### config.mk
export PLATFORM = ihp-sg13g2
export DESIGN_NAME = sdram_refresh_ctrl
export DESIGN_NICKNAME = d
export VERILOG_FILES = /design/src/rtl/sdram_pkg.sv /design/src/rtl/refresh_tick_gen.sv /design/src/rtl/sdram_refresh_ctrl.sv
export SDC_FILE = /design/constraint.sdc
export NUM_CORES = 1
export LEC_CHECK = 0
export ABC_CLOCK_PERIOD_IN_PS = 1760
export BUFFER_PORTS_ARGS = -buffer_cell sg13g2_buf_2
export CAP_MARGIN = 20
export CORE_AREA = 20 20 116 100
export DETAILED_ROUTE_END_ITERATION = 6
export DIE_AREA = 0 0 136 120
export GPL_ROUTABILITY_DRIVEN = 0
export PLACE_DENSITY_LB_ADDON = 0.2
export REMOVE_ABC_BUFFERS = 1
export SLEW_MARGIN = 20
export SYNTH_ARGS = -nofsm -noshare
export SYNTH_HDL_FRONTEND = slang
export SYNTH_HIERARCHICAL = 1
export SYNTH_SLANG_ARGS = --single-unit
### constraint.sdc
create_clock -name clk -period 1.76 [get_ports clk]
set_input_delay 0.176 -clock clk [delete_from_list [all_inputs] [get_ports clk]]
set_output_delay 0.176 -clock clk [all_outputs]
set_load 0.01 [all_outputs]
### src/rtl/sdram_pkg.sv
// Shared SDRAM definitions: command encodings, refresh FSM states and default
// timing used by the init, writer, reader and refresh controllers.
package sdram_pkg;

    // {cs_n, ras_n, cas_n, we_n}
    typedef enum logic [3:0] {
        CMD_NOP          = 4'b0111,
        CMD_PRECHARGE    = 4'b0010,
        CMD_AUTO_REFRESH = 4'b0001,
        CMD_DESELECT     = 4'b1111
    } sdram_cmd_t;

    typedef enum logic [2:0] {
        RF_IDLE,
        RF_PRE,
        RF_WAIT_RP,
        RF_REF,
        RF_WAIT_RFC
    } refresh_state_t;

    localparam int unsigned REFRESH_INTERVAL_DEF = 1000;
    localparam int unsigned T_RP_DEF             = 3;
    localparam int unsigned T_RFC_DEF            = 9;
    localparam int unsigned MAX_PENDING_DEF      = 8;
    localparam int unsigned URGENT_LEVEL_DEF     = 4;

    function automatic int unsigned max_u(input int unsigned a, input int unsigned b);
        return (a > b) ? a : b;
    endfunction

endpackage

### src/rtl/refresh_tick_gen.sv
// Refresh interval counter: advances only while enabled and emits a single
// tick on the cycle it wraps from INTERVAL-1 back to zero.
module refresh_tick_gen #(
    parameter int unsigned INTERVAL = 1000
) (
    input  logic clk,
    input  logic reset,
    input  logic enable_i,
    output logic tick_o
);

    localparam int unsigned CNT_W = (INTERVAL > 1) ? $clog2(INTERVAL) : 1;
    localparam logic [CNT_W-1:0] LAST = CNT_W'(INTERVAL - 1);

    logic [CNT_W-1:0] cnt_q, cnt_d;

    assign tick_o = enable_i && (cnt_q == LAST);

    always_comb begin
        // NOTE: assign the default before any condition so no path leaves cnt_d unassigned (otherwise a latch is inferred).
        cnt_d = cnt_q;
        if (enable_i) begin
            cnt_d = tick_o ? '0 : cnt_q + CNT_W'(1);
        end
    end

    always_ff @(posedge clk or posedge reset) begin
        // NOTE: non-blocking assignments so every flop samples pre-edge values regardless of statement order.
        if (reset) begin
            cnt_q <= '0;
        end else begin
            cnt_q <= cnt_d;
        end
    end

endmodule

### src/rtl/sdram_refresh_ctrl.sv
// Auto-refresh scheduler: accrues pending refreshes, arbitrates for the shared
// command bus and issues PRECHARGE ALL followed by a burst of AUTO REFRESH.
module sdram_refresh_ctrl
    import sdram_pkg::*;
#(
    parameter int unsigned REFRESH_INTERVAL = REFRESH_INTERVAL_DEF,
    parameter int unsigned T_RP             = T_RP_DEF,
    parameter int unsigned T_RFC            = T_RFC_DEF,
    parameter int unsigned MAX_PENDING      = MAX_PENDING_DEF,
    parameter int unsigned URGENT_LEVEL     = URGENT_LEVEL_DEF
) (
    input  logic        clk,
    input  logic        reset,
    input  logic        enable,
    input  logic        grant,
    output logic        refresh_req,
    output logic        refresh_busy,
    output logic        urgent,
    output logic        overflow,
    output logic        refresh_done,
    output logic        cs_n,
    output logic        ras_n,
    output logic        cas_n,
    output logic        we_n,
    output logic [11:0] addr,
    output logic [1:0]  ba,
    output logic        cke
);

    localparam int unsigned PEND_W = $clog2(MAX_PENDING + 1);
    localparam int unsigned WAIT_W = $clog2(max_u(T_RP, T_RFC) + 1);
    localparam logic [PEND_W-1:0] PEND_MAX  = PEND_W'(MAX_PENDING);
    localparam logic [PEND_W-1:0] PEND_URG  = PEND_W'(URGENT_LEVEL);
    // Wait counters count down to zero, so load one less than the NOP count.
    localparam logic [WAIT_W-1:0] RP_LOAD   = WAIT_W'((T_RP > 1) ? T_RP - 2 : 0);
    localparam logic [WAIT_W-1:0] RFC_LOAD  = WAIT_W'((T_RFC > 1) ? T_RFC - 2 : 0);

    refresh_state_t    state_q, state_d;
    sdram_cmd_t        cmd_q, cmd_d;
    logic [WAIT_W-1:0] wait_q, wait_d;
    logic [PEND_W-1:0] pending_q, pending_d;
    logic              a10_q, a10_d;
    logic              busy_q, busy_d;
    logic              done_q, done_d;
    logic              req_q, req_d;
    logic              urgent_q, urgent_d;
    logic              overflow_q, overflow_d;
    logic              tick, issue, rfc_end;

    refresh_tick_gen #(
        .INTERVAL (REFRESH_INTERVAL)
    ) u_tick_gen (
        .clk      (clk),
        .reset    (reset),
        .enable_i (enable),
        .tick_o   (tick)
    );

    always_comb begin
        state_d = state_q;
        wait_d  = wait_q;
        cmd_d   = CMD_NOP;
        a10_d   = 1'b0;
        busy_d  = 1'b1;
        done_d  = 1'b0;
        rfc_end = 1'b0;
        unique case (state_q)
            RF_IDLE: begin
                cmd_d  = CMD_DESELECT;
                busy_d = 1'b0;
                if (req_q && grant) begin
                    state_d = RF_PRE;
                    cmd_d   = CMD_PRECHARGE;
                    a10_d   = 1'b1;
                    busy_d  = 1'b1;
                end
            end
            RF_PRE: begin
                if (T_RP > 1) begin
                    state_d = RF_WAIT_RP;
                    wait_d  = RP_LOAD;
                end else begin
                    state_d = RF_REF;
                    cmd_d   = CMD_AUTO_REFRESH;
                end
            end
            RF_WAIT_RP: begin
                if (wait_q == '0) begin
                    state_d = RF_REF;
                    cmd_d   = CMD_AUTO_REFRESH;
                end else begin
                    wait_d = wait_q - WAIT_W'(1);
                end
            end
            RF_REF: begin
                if (T_RFC > 1) begin
                    state_d = RF_WAIT_RFC;
                    wait_d  = RFC_LOAD;
                end else begin
                    rfc_end = 1'b1;
                end
            end
            RF_WAIT_RFC: begin
                if (wait_q == '0) begin
                    rfc_end = 1'b1;
                end else begin
                    wait_d = wait_q - WAIT_W'(1);
                end
            end
            default: begin
                state_d = RF_IDLE;
                cmd_d   = CMD_DESELECT;
                busy_d  = 1'b0;
            end
        endcase

        // Catch up the backlog without re-precharging while the reader still yields.
        if (rfc_end) begin
            if (pending_q != '0 && grant) begin
                state_d = RF_REF;
                cmd_d   = CMD_AUTO_REFRESH;
            end else begin
                state_d = RF_IDLE;
                cmd_d   = CMD_DESELECT;
                busy_d  = 1'b0;
                done_d  = 1'b1;
            end
        end
    end

    assign issue = (cmd_d == CMD_AUTO_REFRESH) && (pending_q != '0);

    always_comb begin
        pending_d  = pending_q;
        overflow_d = overflow_q;
        if (tick && !issue) begin
            if (pending_q == PEND_MAX) begin
                overflow_d = 1'b1;
            end else begin
                pending_d = pending_q + PEND_W'(1);
            end
        end else if (issue && !tick) begin
            pending_d = pending_q - PEND_W'(1);
        end
        urgent_d = (pending_d >= PEND_URG);
        req_d    = enable && (pending_q != '0) && (state_d == RF_IDLE);
    end

    always_ff @(posedge clk or posedge reset) begin
        if (reset) begin
            state_q    <= RF_IDLE;
            cmd_q      <= CMD_DESELECT;
            wait_q     <= '0;
            pending_q  <= '0;
            a10_q      <= 1'b0;
            busy_q     <= 1'b0;
            done_q     <= 1'b0;
            req_q      <= 1'b0;
            urgent_q   <= 1'b0;
            overflow_q <= 1'b0;
        end else begin
            state_q    <= state_d;
            cmd_q      <= cmd_d;
            wait_q     <= wait_d;
            pending_q  <= pending_d;
            a10_q      <= a10_d;
            busy_q     <= busy_d;
            done_q     <= done_d;
            req_q      <= req_d;
            urgent_q   <= urgent_d;
            overflow_q <= overflow_d;
        end
    end

    assign {cs_n, ras_n, cas_n, we_n} = cmd_q;
    assign addr         = {1'b0, a10_q, 10'b0};
    assign ba           = 2'b00;
    assign cke          = 1'b1;
    assign refresh_req  = req_q;
    assign refresh_busy = busy_q;
    assign urgent       = urgent_q;
    assign overflow     = overflow_q;
    assign refresh_done = done_q;

endmodule

; Word level (Yosys, flattened, before mapping)
; Cells that the tools add are included.
[op_classes]
addsub = 4
magnitude_cmp = 1
n_eq_ne = 8
mux = 25
reduce_logical = 20
[op_table]
columns = op, count
row1 = $mux W4, 7
row2 = $pmux W4 S3, 2
row3 = $pmux W3 S5, 1
row4 = $mux W3, 4
row5 = $add A10 B1 Y10 const B, 1
row6 = $eq A10 B10 Y1 const B, 1
row7 = $mux W10, 1
row8 = $logic_and A1 B1 Y1, 8
row9 = $mux W1, 8
row10 = $sub A4 B1 Y4 const B, 2
row11 = $eq A3 B2 Y1 const B, 2
row12 = $logic_not A3 Y1, 2
row13 = $add A4 B1 Y4 const B, 1
row14 = $eq A4 B1 Y1 const B, 1
row15 = $eq A4 B4 Y1 const B, 1
row16 = $ge A4 B3 Y1 const B, 1
row17 = $logic_not A4 Y1, 1
row18 = $reduce_and A2 Y1, 2
row19 = $reduce_bool A4 Y1, 1
row20 = $reduce_or A4 Y1, 1
row21 = $eq A3 B1 Y1 const B, 1
row22 = $eq A3 B3 Y1 const B, 1
row23 = $reduce_bool A3 Y1, 1
row24 = $reduce_or A3 Y1, 1
row25 = other kinds (5), 6
[totals]
ff_bits = 31
inputBits = 4
output_inout_bits = 24
elab_cells = 69

; Depth between registers and ports, before layout
; Gate-level depths: netlist (run 1).
[logic_depth]
word_depth = 10
mapped_depth = 8
mapped_depth_nobuf = 6

; Cells and area by module
; The synthesis (run 1) kept the hierarchy.
[modules_own_cells]
columns = mod, instances, cells_per_inst, area_per_inst_um2, seq_area_each_um2
row1 = sdram_refresh_ctrl, 1, 156, 2295.1, 1028.8
row2 = refresh_tick_gen, 1, 50, 907.2, 489.9

; Worst setup path after synthesis (run 1)
; OpenSTA, ideal clock, no wires.
[synth_path]
path_type = flip-flop to flip-flop
from = reg u_tick_gen.cnt_q[0]
to = reg pending_q[0]
setup_ns = 0.135
arrival_ns = 1.129
required_ns = 1.625
path_slack_ns = 0.496
stages_incl_launch_ff = 9
n_path_buf = 2
synth_period_minus_slack_ns = 1.264
cell_sequence = dfrbpq_1 > nand4_1 > buf_1 > nor4_2 > buf_1 > inv_1 > o21ai_1 > a221oi_1 > nor4_2
[synth_via]
elab_chain_cells = 6
elab_cells_between_ends = 7
classes_between = eq/ne (1) / mux (2) / reduce/logical (4)
[synth_lines]
columns = item, line
row1 = start: declaration, refresh_tick_gen.sv:15  ; logic [CNT_W-1:0] cnt_q, cnt_d;
row2 = start signal: assignment, refresh_tick_gen.sv:32  ; cnt_q <= cnt_d;
row3 = $eq A10 B10 Y1 *, refresh_tick_gen.sv:17  ; assign tick_o = enable_i && (cnt_q == LAST);
row4 = $logic_and A1 B1 Y1 *, refresh_tick_gen.sv:17
row5 = net tick, sdram_refresh_ctrl.sv:48  ; logic tick, issue, rfc_end;
row6 = $logic_not A1 Y1, sdram_refresh_ctrl.sv:142  ; end else if (issue && !tick) begin
row7 = $logic_and A1 B1 Y1, sdram_refresh_ctrl.sv:142
row8 = $mux W4, sdram_refresh_ctrl.sv:142
row9 = $mux W4 *, sdram_refresh_ctrl.sv:136  ; if (tick && !issue) begin
row10 = net pending_d[0], sdram_refresh_ctrl.sv:41  ; logic [PEND_W-1:0] pending_q, pending_d;
row11 = end signal: assignment, sdram_refresh_ctrl.sv:165  ; pending_q <= pending_d;
row12 = end: declaration, sdram_refresh_ctrl.sv:41
; Mark *: on every way through the listed nets, which the timed path passes. The rest lies on a longest branch.
; A chain may end at the register's enable or synchronous reset.

; Worst setup path after layout (run 1)
[layout_path]
from = reg u_tick_gen.cnt_q[8]
to = reg pending_q[0]
; The elaborated chain is that of the path after synthesis.

==> results.yml, run 1 <==
floorplan:
  io-pin-count: 28
  die_y_um: 120
  core-area_um2: 7220
  std_cell_rows: 20
  tapcell.inserted: 0
  die_x_um: 136
  initial_utilization_pct: 44.3
  dieArea_um2: 16300
synthesis:
  synth_sequential_area_ratio_pct: 47.4
  syn_area_um2: 3200
  netlist_top_cells_area: "sg13g2_dfrbpq_1, sg13g2_buf_1, sg13g2_a21oi_1"
  synth_cell_type_count: 36
  post-synth-top-area-fraction_pct: 47.4
  post_synth.cell_area_avg_um2: 15.5
  synthTopCellsByCount: "sg13g2_dfrbpq_1, sg13g2_buf_1, sg13g2_nor2_1"
  yosysWarningCount: 4
  ys.flop_type: "sg13g2_dfrbpq_1"
  synth_largest_area_cell: "sg13g2_dfrbpq_1"
  synth_most_common_cell: "sg13g2_dfrbpq_1"
  number_of_instances_in_the_synthesized_netlist: 206
  postSynthRegisterBits: 31
route:
  vias: 1422
  route.antenna.remaining_nets: 0
  routed-wl-metal4_um: 95
  avgRoutedWirePerCell_um: 22.3
  routed_wirelength_mm: 5.12
  metal3WireLength_mm: 2.45
  metal2_length_mm: 2.57
  drcViolationCount: 0
  drt_pass1_iterations: 4
  first_iter_violations: 87
  avgViaCountPerCell: 6.18
grt:
  global_route.overflow_total: 0
  grt_usage_pct: 4.75
  grt_max_degree: 9
  global_route_wire_length_before_repair_mm: 8.45
  first_global_vias: 1472
  antenna_found_initial: 0
placement:
  detailed_place_hpwl_mm: 3.93
  placed_cells: 220
  port-buffer-count: 13
power:
  clock_power_share_pct: 14.4
  combPwrFrac_pct: 28.9
  leakagePower_nw: 251
  vdd_ir_drop_max_mv: 6.26
  switchingPower_uw: 692
  power_density_nw_per_um2: 705
  seqPwrFrac_pct: 56.7
  p_sw_share_pct: 28.6
  internal_power_mw: 1.72
sta:
  grt_setup_unrepaired: "no"
  timing.final.hold_violations: 0
  fin_setup_tns_ps: 0
  clock.fmax_ghz: 0.727
  finalMaxSlewViolations: 0
  clock-skew-final_ps: 5.93
  pins_over_their_fanout_limit: 0
  timing.slew.headroom_pct: 88.1
  count_of_endpoints_failing_setup_in_the_final_report: 0
  tightest_slew_ps: 299
  post-route-min-period_ps: 1380
  post-route-period-util_pct: 78.2
cts:
  clock_root_cell: "sg13g2_buf_4"
  cts_hold_buf: 0
  htree_num_levels: 3
  tritoncts: "built"
  tritoncts.num_buffers: 9
  cts.repair.resized: 0
  cts_sinks: 31
  clk_latency_ps: 220
  post-cts-setup-buffer-count: 0
  clock_path_buffers: 2
  clkSlewWorstSetupHoldPaths_ps: 40
final_layout:
  postLayoutCoreUtil_pct: 47.5
  filler_cell_count: 432
  final-instance-count-excl-fill: 230
  n_antenna_cell: 0
  drive_gt1_share_pct: 12.6
  syn_to_final_growth_pct: 7.08
  final_nets: 235
setup_path:
  cp_data_required_time_ps: 1850
  worstPathMaxFanout: 7
  cp-end-kind: "flop"
  worstSetupPathType: "flop to flop"
  arrival_ps: 1470
  startpoint_type: "flop"
min_path:
  worst_hold_path_type: "primary input to flop"
run_status:
  status: "finished, final reports clean"
run:
  max_cap_violations: 0
==> per-layer routing <==
layer	global-route usage, %	share of wire (%)	vias up
Metal1	-	-	759
Metal2	11.3	50	649
Metal3	8.01	48	14
Metal4	0	1.9	0
Metal5	0	0	-
==> flip-flops by register name (all words and copies together) (netlist names) <==
register / cells
u_tick_gen/cnt_q: 10
cmd_q: 4
pending_q: 4
wait_q: 4
state_q: 3
a10_q: 1
overflow: 1
refresh_busy: 1
refresh_done: 1
refresh_req: 1
urgent: 1
==> per-stage QoR <==
stage	worst slack [ps]	area [um2]	hold slack (ps)	total power, mW
after floorplan	314	3070	255	1.86
after global placement	461	3290	270	2.06
after detailed placement	395	3290	265	2.07
after CTS	388	3430	124	2.43
after global routing	251	3430	129	2.56
final	384	3430	135	2.42
==> power groups by stage <==
stage / Clock [mW] / Sequential [mW] / Combinational, mW
3_3_place_gp: 0 / 1.37 / 0.688
3_5_place_dp: 0 / 1.38 / 0.694
6_report: 0.349 / 1.37 / 0.698
5_1_grt: 0.386 / 1.39 / 0.783
4_1_cts: 0.362 / 1.37 / 0.699
2_1_floorplan: 0 / 1.40 / 0.455
==> layout make-up <==
cell class                      count  area (um2)  share of cell area (%)
Sequential cell                    31        1520                    44.3
Multi-Input combinational cell    135        1380                    40.1
Timing Repair Buffer               28         227                    6.61
Clock buffer                        9         131                    3.81
Tie cell                           14         102                    2.96
Inverter                           12        70.8                    2.06
Clock inverter                      1        5.44                   0.159
==> cells by family (layout without fill, tap and decap cells) <==
kind of cell	after synthesis	count (layout)	share of synthesized area, %
buffers and inverters	38	50	9.18
xor gates and xnor gates	6	6	2.72
and+or+nand+nor	93	93	28.7
DFF	31	31	47.4
other	2	14	0.453
AOI/OAI and AO/OA	35	35	10.9
muxes	1	1	0.567
==> path summary, 6_finish.rpt <==
kind	start	end	slack (ps)	depth (start not counted)
max reg2reg	u_tick_gen/cnt_q[8]	pending_q[0]	380	6
max	u_tick_gen/cnt_q[8]	pending_q[0]	380	6
min	enable	u_tick_gen/cnt_q[0]	130	2
min reg2reg	state_q[0]	a10_q	280	1
min in group asynchronous	reset	u_tick_gen/cnt_q[0]	190	2
max in group asynchronous	reset	state_q[2]	1150	3
==> placed cells by master, fill, tap and decap left out, types with 4 or more instances in the layout <==
cell	netlist	final
sg13g2_a21o_1	4	4
sg13g2_a21oi_1	13	13
sg13g2_a22oi_1	4	4
sg13g2_and4_1	4	4
sg13g2_buf_1	21	15
sg13g2_buf_2	2	13
sg13g2_buf_4	2	9
sg13g2_dfrbpq_1	31	31
sg13g2_inv_1	11	12
sg13g2_nand2_1	12	12
sg13g2_nand2b_1	5	5
sg13g2_nand3_1	10	10
sg13g2_nand4_1	5	5
sg13g2_nor2_1	15	15
sg13g2_nor2b_1	6	6
sg13g2_nor3_1	13	13
sg13g2_nor4_1	4	4
sg13g2_o21ai_1	12	12
sg13g2_or4_1	5	5
sg13g2_tielo	1	13
sg13g2_xnor2_1	4	4
==> critical path, stage by stage (launching register included) <==
cell and delay (ps):
sg13g2_dfrbpq_1 210, sg13g2_nand4_1 250, sg13g2_nor4_2 320, sg13g2_inv_1 180, sg13g2_o21ai_1 80, sg13g2_a221oi_1 60
sg13g2_nor4_2 140
Note: power is estimated with default switching activity, not from simulation.
==> run 2: changes to the inputs <==
- ABC_AREA: not set -> 1
- ABC_CLOCK_PERIOD_IN_PS: 1760 -> 1300
- CORE_AREA: 20 20 116 100 -> 20 20 110 95
- DIE_AREA: 0 0 136 120 -> 0 0 130 115
- clock period: 1.76 -> 1.3 ns (I/O delays scaled with it)
==> run 2 against run 1 <==
  * Routed wire length down 14%
  * Largest power group unchanged
  * Count of clock-buffer cells in the layout unchanged
  * Synthesized cell count down 8.3%
  * Design area down 8.4%
  * Global-route usage down 0.34 points
  * Critical path type unchanged
  * Maximum frequency up 10%
==> results.yml, run 2 <==
sta:
  timing.final.hold_violations: 0
  finalMaxSlewViolations: 0
  count_of_endpoints_failing_setup_in_the_final_report: 0
  postLayoutSetupSlackWorst_ps: 52.3
  clock.fmax_ghz: 0.801
  hold_ws_ps: 93.8
  clock-skew-final_ps: 2.87
  pins_over_their_fanout_limit: 0
  post-route-min-period_ps: 1250
  timing.slew.headroom_pct: 91.1
  post-route-period-util_pct: 96.0
  tightest_slew_ps: 222
final_layout:
  regMostFlops: "u_tick_gen/cnt_q"
  drive_gt1_share_pct: 15.8
  layout_common_cells: "sg13g2_inv_1, sg13g2_dfrbpq_1, sg13g2_nand2_1"
  filler_cell_count: 389
  final_nets: 226
  final_common_cell: "sg13g2_inv_1"
  n_antenna_cell: 0
  syn_to_final_growth_pct: 12.1
  postLayoutCoreUtil_pct: 48.7
  largest_register_ff_count: 10
route:
  routed_wirelength_mm: 4.40
  uppermost_signal_routing_layer_after_detailed_routing: "Metal4"
  route.antenna.remaining_nets: 0
  avgRoutedWirePerCell_um: 19.9
  avgViaCountPerCell: 5.47
  drcViolationCount: 0
  vias: 1209
  routed-wl-metal4_um: 72
  metal3WireLength_mm: 2.04
  metal2_length_mm: 2.29
  first_iter_violations: 103
  drt_pass1_iterations: 4
cts:
  clock_path_buffers: 2
  clkSlewWorstSetupHoldPaths_ps: 40
  cts_hold_buf: 0
  cts_sinks: 31
  tritoncts: "built"
  tritoncts.num_buffers: 9
  clk_latency_ps: 220
  htree_num_levels: 3
  clock_root_cell: "sg13g2_buf_4"
placement:
  detailed_place_hpwl_mm: 3.43
  dp_slack_ps: 25.1
  port-buffer-count: 13
synthesis:
  netlist_top_cells_area: "sg13g2_dfrbpq_1, sg13g2_nand2_1, sg13g2_inv_1"
  ys.flop_type: "sg13g2_dfrbpq_1"
  synthTopCellsByCount: "sg13g2_inv_1, sg13g2_dfrbpq_1, sg13g2_nand2_1"
  synth_largest_area_cell: "sg13g2_dfrbpq_1"
  post_synth.cell_area_avg_um2: 14.8
  synth_sequential_area_ratio_pct: 54.2
  post-synth-top-area-fraction_pct: 54.2
  postSynthRegisterBits: 31
  syn_area_um2: 2800
  yosysWarningCount: 4
  synth_most_common_cell: "sg13g2_inv_1"
  synth_cell_type_count: 24
  number_of_instances_in_the_synthesized_netlist: 189
setup_path:
  crit_path_cell_trace: "nor2_2 > nand3_1 > nor2_2 > nand2_2 > nand3_1 > buf_4 > nand2_2 > inv_2 > nand3_1 > nand2_1"
  worstPathBufferInverterCount: 2
  startpoint_type: "flop"
  crit_path_frequent_cell: "sg13g2_nand3_1"
  crit_slowest_cell: "sg13g2_dfrbpq_1"
  slowest_delay_ps: 190
  crit_family: "simple AND/OR/NAND/NOR gates"
  arrival_ps: 1340
  ff2ff_path_depth: 10
  cp_data_required_time_ps: 1400
  worstSetupPathType: "flop to flop"
  rr_startpoint: "wait_q[1]"
  cp-end-kind: "flop"
  worstPathMaxFanout: 5
  r2r_end: "pending_q[3]"
  rrSetupSlack_ps: 50
floorplan:
  dieArea_um2: 15000
  core-area_um2: 6450
  tapcell.inserted: 0
  io-pin-count: 28
  initial_utilization_pct: 43.5
  die_x_um: 130
  die_y_um: 115
  std_cell_rows: 19
power:
  leakagePower_nw: 218
  total_power_mw: 3.22
  vdd_ir_drop_max_mv: 3.67
  power_density_nw_per_um2: 1030
grt:
  global_route.overflow_total: 0
  first_global_vias: 1172
  grt_max_degree: 9
  antenna_found_initial: 0
  grt_usage_pct: 4.40
  global_route_wire_length_before_repair_mm: 7.03
run_status:
  status: "finished, final reports clean"
run:
  max_cap_violations: 0
min_path:
  hold_path.startpoint: "grant"
  worstHoldEndpoint: "cmd_q[0]"
  timing.hold.worst_path_depth: 3
  worst_hold_path_type: "primary input to flop"
## run 2: worst max path at each step
| stage | cells past startpoint | startpoint | to | slack (ps) |
|---|---|---|---|---|
| 2_1_floorplan | 9 | wait_q[0] | urgent | 210 |
| 3_3_place_gp | 9 | state_q[0] | pending_q[3] | 100 |
| 3_5_place_dp | 9 | wait_q[0] | urgent | 30 |
| 4_1_cts | 9 | wait_q[0] | urgent | 20 |
| 5_1_grt | 10 | wait_q[1] | pending_q[3] | -30 |
| 6_report | 10 | wait_q[1] | pending_q[3] | 50 |
## run 2: report_power, final
part / switching [mW] / internal, mW
clock network: 0.217 / 0.255
logic: 0.506 / 0.342
registers: 0.129 / 1.78
## run 2: layout make-up
type / count / area [um2] / area share (%)
flip-flops and latches: 31 / 1520 / 48.4
tie cells: 14 / 102 / 3.24
clock buffers: 9 / 131 / 4.16
multi-input cells: 107 / 976 / 31.1
clock inverters: 1 / 5.44 / 0.173
repair buffers: 25 / 220 / 6.99
inverters: 34 / 189 / 6.01
## run 2: worst min-delay path, cell delays in order
cell            delay [ps]
sg13g2_buf_2            60
sg13g2_nand2_1          40
sg13g2_nor2_1           40
## run 2: metal layers
layer	GRT usage [%]	up-vias
Metal1	-	653
Metal2	11.4	535
Metal3	6.99	21
Metal4	0	0
Metal5	0	-
## run 2: cells by family after synthesis
family,count (synthesis),share of synthesized area [%]
xor gates and xnor gates,6,3.11
AOI/OAI and AO/OA,21,7.06
other,2,0.518
buffers and inverters,49,10.6
DFF,31,54.2
and+or+nand+nor,80,24.5
## run 2: timing repair
item	4_1_cts	5_1_grt
setup buffers	0	6
resized for setup	0	2
endpoints found under the setup margin	0	6
## run 2: per-stage QoR
step	TNS, ps	instances	cell area, um2
final	0	221	3140
after global routing	-84.5	221	3140
after CTS	0	215	3080
after detailed placement	0	205	2940
after global placement	0	205	2940
after floorplan	0	186	2780
==> run 3: changes to the inputs <==
- CELL_PAD_IN_SITES_DETAIL_PLACEMENT: not set -> 2
- CELL_PAD_IN_SITES_GLOBAL_PLACEMENT: not set -> 2
- CORE_AREA: 20 20 110 95 -> 20 20 122 105
- DIE_AREA: 0 0 130 115 -> 0 0 142 125
==> run 3 against run 2 <==
  * Count of clock-buffer cells in the layout did not move
  * Critical path depth increased by 2
  * Hold slack improved by 23 ps
  * Final cell count rose by 5.4%
  * Sequential share of layout area down 1.6 points
  * Maximum frequency is 0.47% lower
  * Flip-flop and latch count unchanged
  * Highest routed layer unchanged
==> results.yml, run 3 (synthesized netlist as in run 2, its figures left out) <==
run_status:
  status: "finished, final reports clean"
floorplan:
  core-area_um2: 8080
  die_y_um: 125
  io-pin-count: 28
  dieArea_um2: 17800
  die_x_um: 142
  std_cell_rows: 21
  tapcell.inserted: 0
  initial_utilization_pct: 34.7
sta:
  post-route-period-util_pct: 96.4
  clock.fmax_ghz: 0.798
  finalMaxSlewViolations: 0
  grt_setup_unrepaired: "yes"
  clock-skew-final_ps: 6.53
  hold_ws_ps: 116
  tightest_slew_ps: 233
  timing.final.hold_violations: 0
  pins_over_their_fanout_limit: 0
  count_of_endpoints_failing_setup_in_the_final_report: 0
  postLayoutSetupSlackWorst_ps: 46.3
  timing.slew.headroom_pct: 90.7
  post-route-min-period_ps: 1250
final_layout:
  drive_gt1_share_pct: 19.7
  filler_cell_count: 564
  final-instance-count-excl-fill: 233
  final_nets: 238
  fin_area_um2: 3260
  syn_to_final_growth_pct: 16.5
  largest_register_ff_count: 10
  layout_common_cells: "sg13g2_inv_1, sg13g2_nand2_1, sg13g2_dfrbpq_1"
  regMostFlops: "u_tick_gen/cnt_q"
  final_common_cell: "sg13g2_inv_1"
  n_antenna_cell: 0
setup_path:
  worstPathMaxFanout: 4
  rrSetupSlack_ps: 50
  cp_data_required_time_ps: 1410
  cp-end-kind: "flop"
  startpoint_type: "flop"
  worstSetupPathType: "flop to flop"
  crit_path_cell_trace: "nor2_2 > nand3_1 > buf_4 > buf_1 > inv_2 > nand2_1 > a21oi_2 > nand4_1 > nand2_1 > nor2_2 > buf_1 > inv_1"
  slowest_delay_ps: 190
  crit_slowest_cell: "sg13g2_dfrbpq_2"
  arrival_ps: 1370
placement:
  placed_cells: 209
  detailed_place_hpwl_mm: 4.49
  dp_slack_ps: -79.6
  placed_cell_area_um2: 2970
  port-buffer-count: 13
power:
  p_sw_share_pct: 28.2
  clock_power_share_pct: 14.3
  vdd_ir_drop_max_mv: 8.07
  power_density_nw_per_um2: 1030
  total_power_mw: 3.38
  leakagePower_nw: 307
  switchingPower_uw: 954
  combPwrFrac_pct: 28.7
  seqPwrFrac_pct: 57.0
  internal_power_mw: 2.42
grt:
  grt_max_degree: 9
  antenna_found_initial: 0
  global_route.overflow_total: 0
  grt_usage_pct: 4.59
  global_route_wire_length_before_repair_mm: 8.84
  first_global_vias: 1385
cts:
  cts_sinks: 31
  tritoncts: "built"
  htree_num_levels: 3
  tritoncts.num_buffers: 9
  clock_root_cell: "sg13g2_buf_4"
  clk_latency_ps: 220
  clock_path_buffers: 2
  clkSlewWorstSetupHoldPaths_ps: 40
route:
  drcViolationCount: 0
  routed_wirelength_mm: 5.84
  vias: 1253
  drt_pass1_iterations: 4
  avgRoutedWirePerCell_um: 25.1
  route.antenna.remaining_nets: 0
  avgViaCountPerCell: 5.38
  first_iter_violations: 75
min_path:
  worst_hold_path_type: "primary input to flop"
run:
  max_cap_violations: 0
==> run 3: critical path, delay by kind of cell (launching register included) <==
kind | cells | cell delay [ps]
simple gates | 6 | 540
compound gates | 1 | 80
buf+inv | 5 | 350
flops | 1 | 190
==> run 3: worst paths after layout <==
check | startpoint | endpoint | depth (start not counted)
setup reg to reg | wait_q[1] | pending_q[2] | 12
hold / removal | enable | u_tick_gen/cnt_q[0] | 2
hold reg to reg | overflow | overflow | 1
max in group asynchronous | reset | a10_q | 3
min in group asynchronous | reset | u_tick_gen/cnt_q[8] | 2
setup / recovery | wait_q[1] | pending_q[2] | 12
==> run 3: layer usage <==
layer | track usage (%) | wire (um) | share of wire [%]
Metal3 | 7.41 | 2540 | 44
Metal5 | 0 | 0 | 0
Metal2 | 11.4 | 3270 | 56
Metal4 | 0 | 25 | 0.43
==> run 3: area by class of cell <==
type	count	area [um2]	share of cell area, %
Clock buffer	9	131	4.00
Clock inverter	1	5.44	0.167
Inverter	34	192	5.89
Multi-Input combinational cell	107	994	30.5
Sequential cell	31	1530	46.7
Tie cell	14	102	3.11
Timing Repair Buffer	37	314	9.62
==> run 3: power groups by stage <==
stage / combinational (mW) / sequential (mW) / clock, mW
2_1_floorplan: 0.593 / 1.89 / 0
3_3_place_gp: 0.811 / 1.91 / 0
3_5_place_dp: 0.864 / 1.93 / 0
4_1_cts: 0.905 / 1.92 / 0.499
5_1_grt: 1.10 / 1.95 / 0.535
6_report: 0.970 / 1.92 / 0.484
==> run 3: timing repair <==
item	CTS	global route
setup buffers	3	11
hold buffers	0	0
gates resized for setup	1	11
setup endpoints to repair	6	6
pin swaps	3	14
==> run 3: through the flow <==
step | TNS (ps) | util (%)
detailed placement | -318 | 36.8
finish | 0 | 40.4
global route | -100 | 40.4
global placement | 0 | 36.8
floorplan | 0 | -
CTS | 0 | 38.9
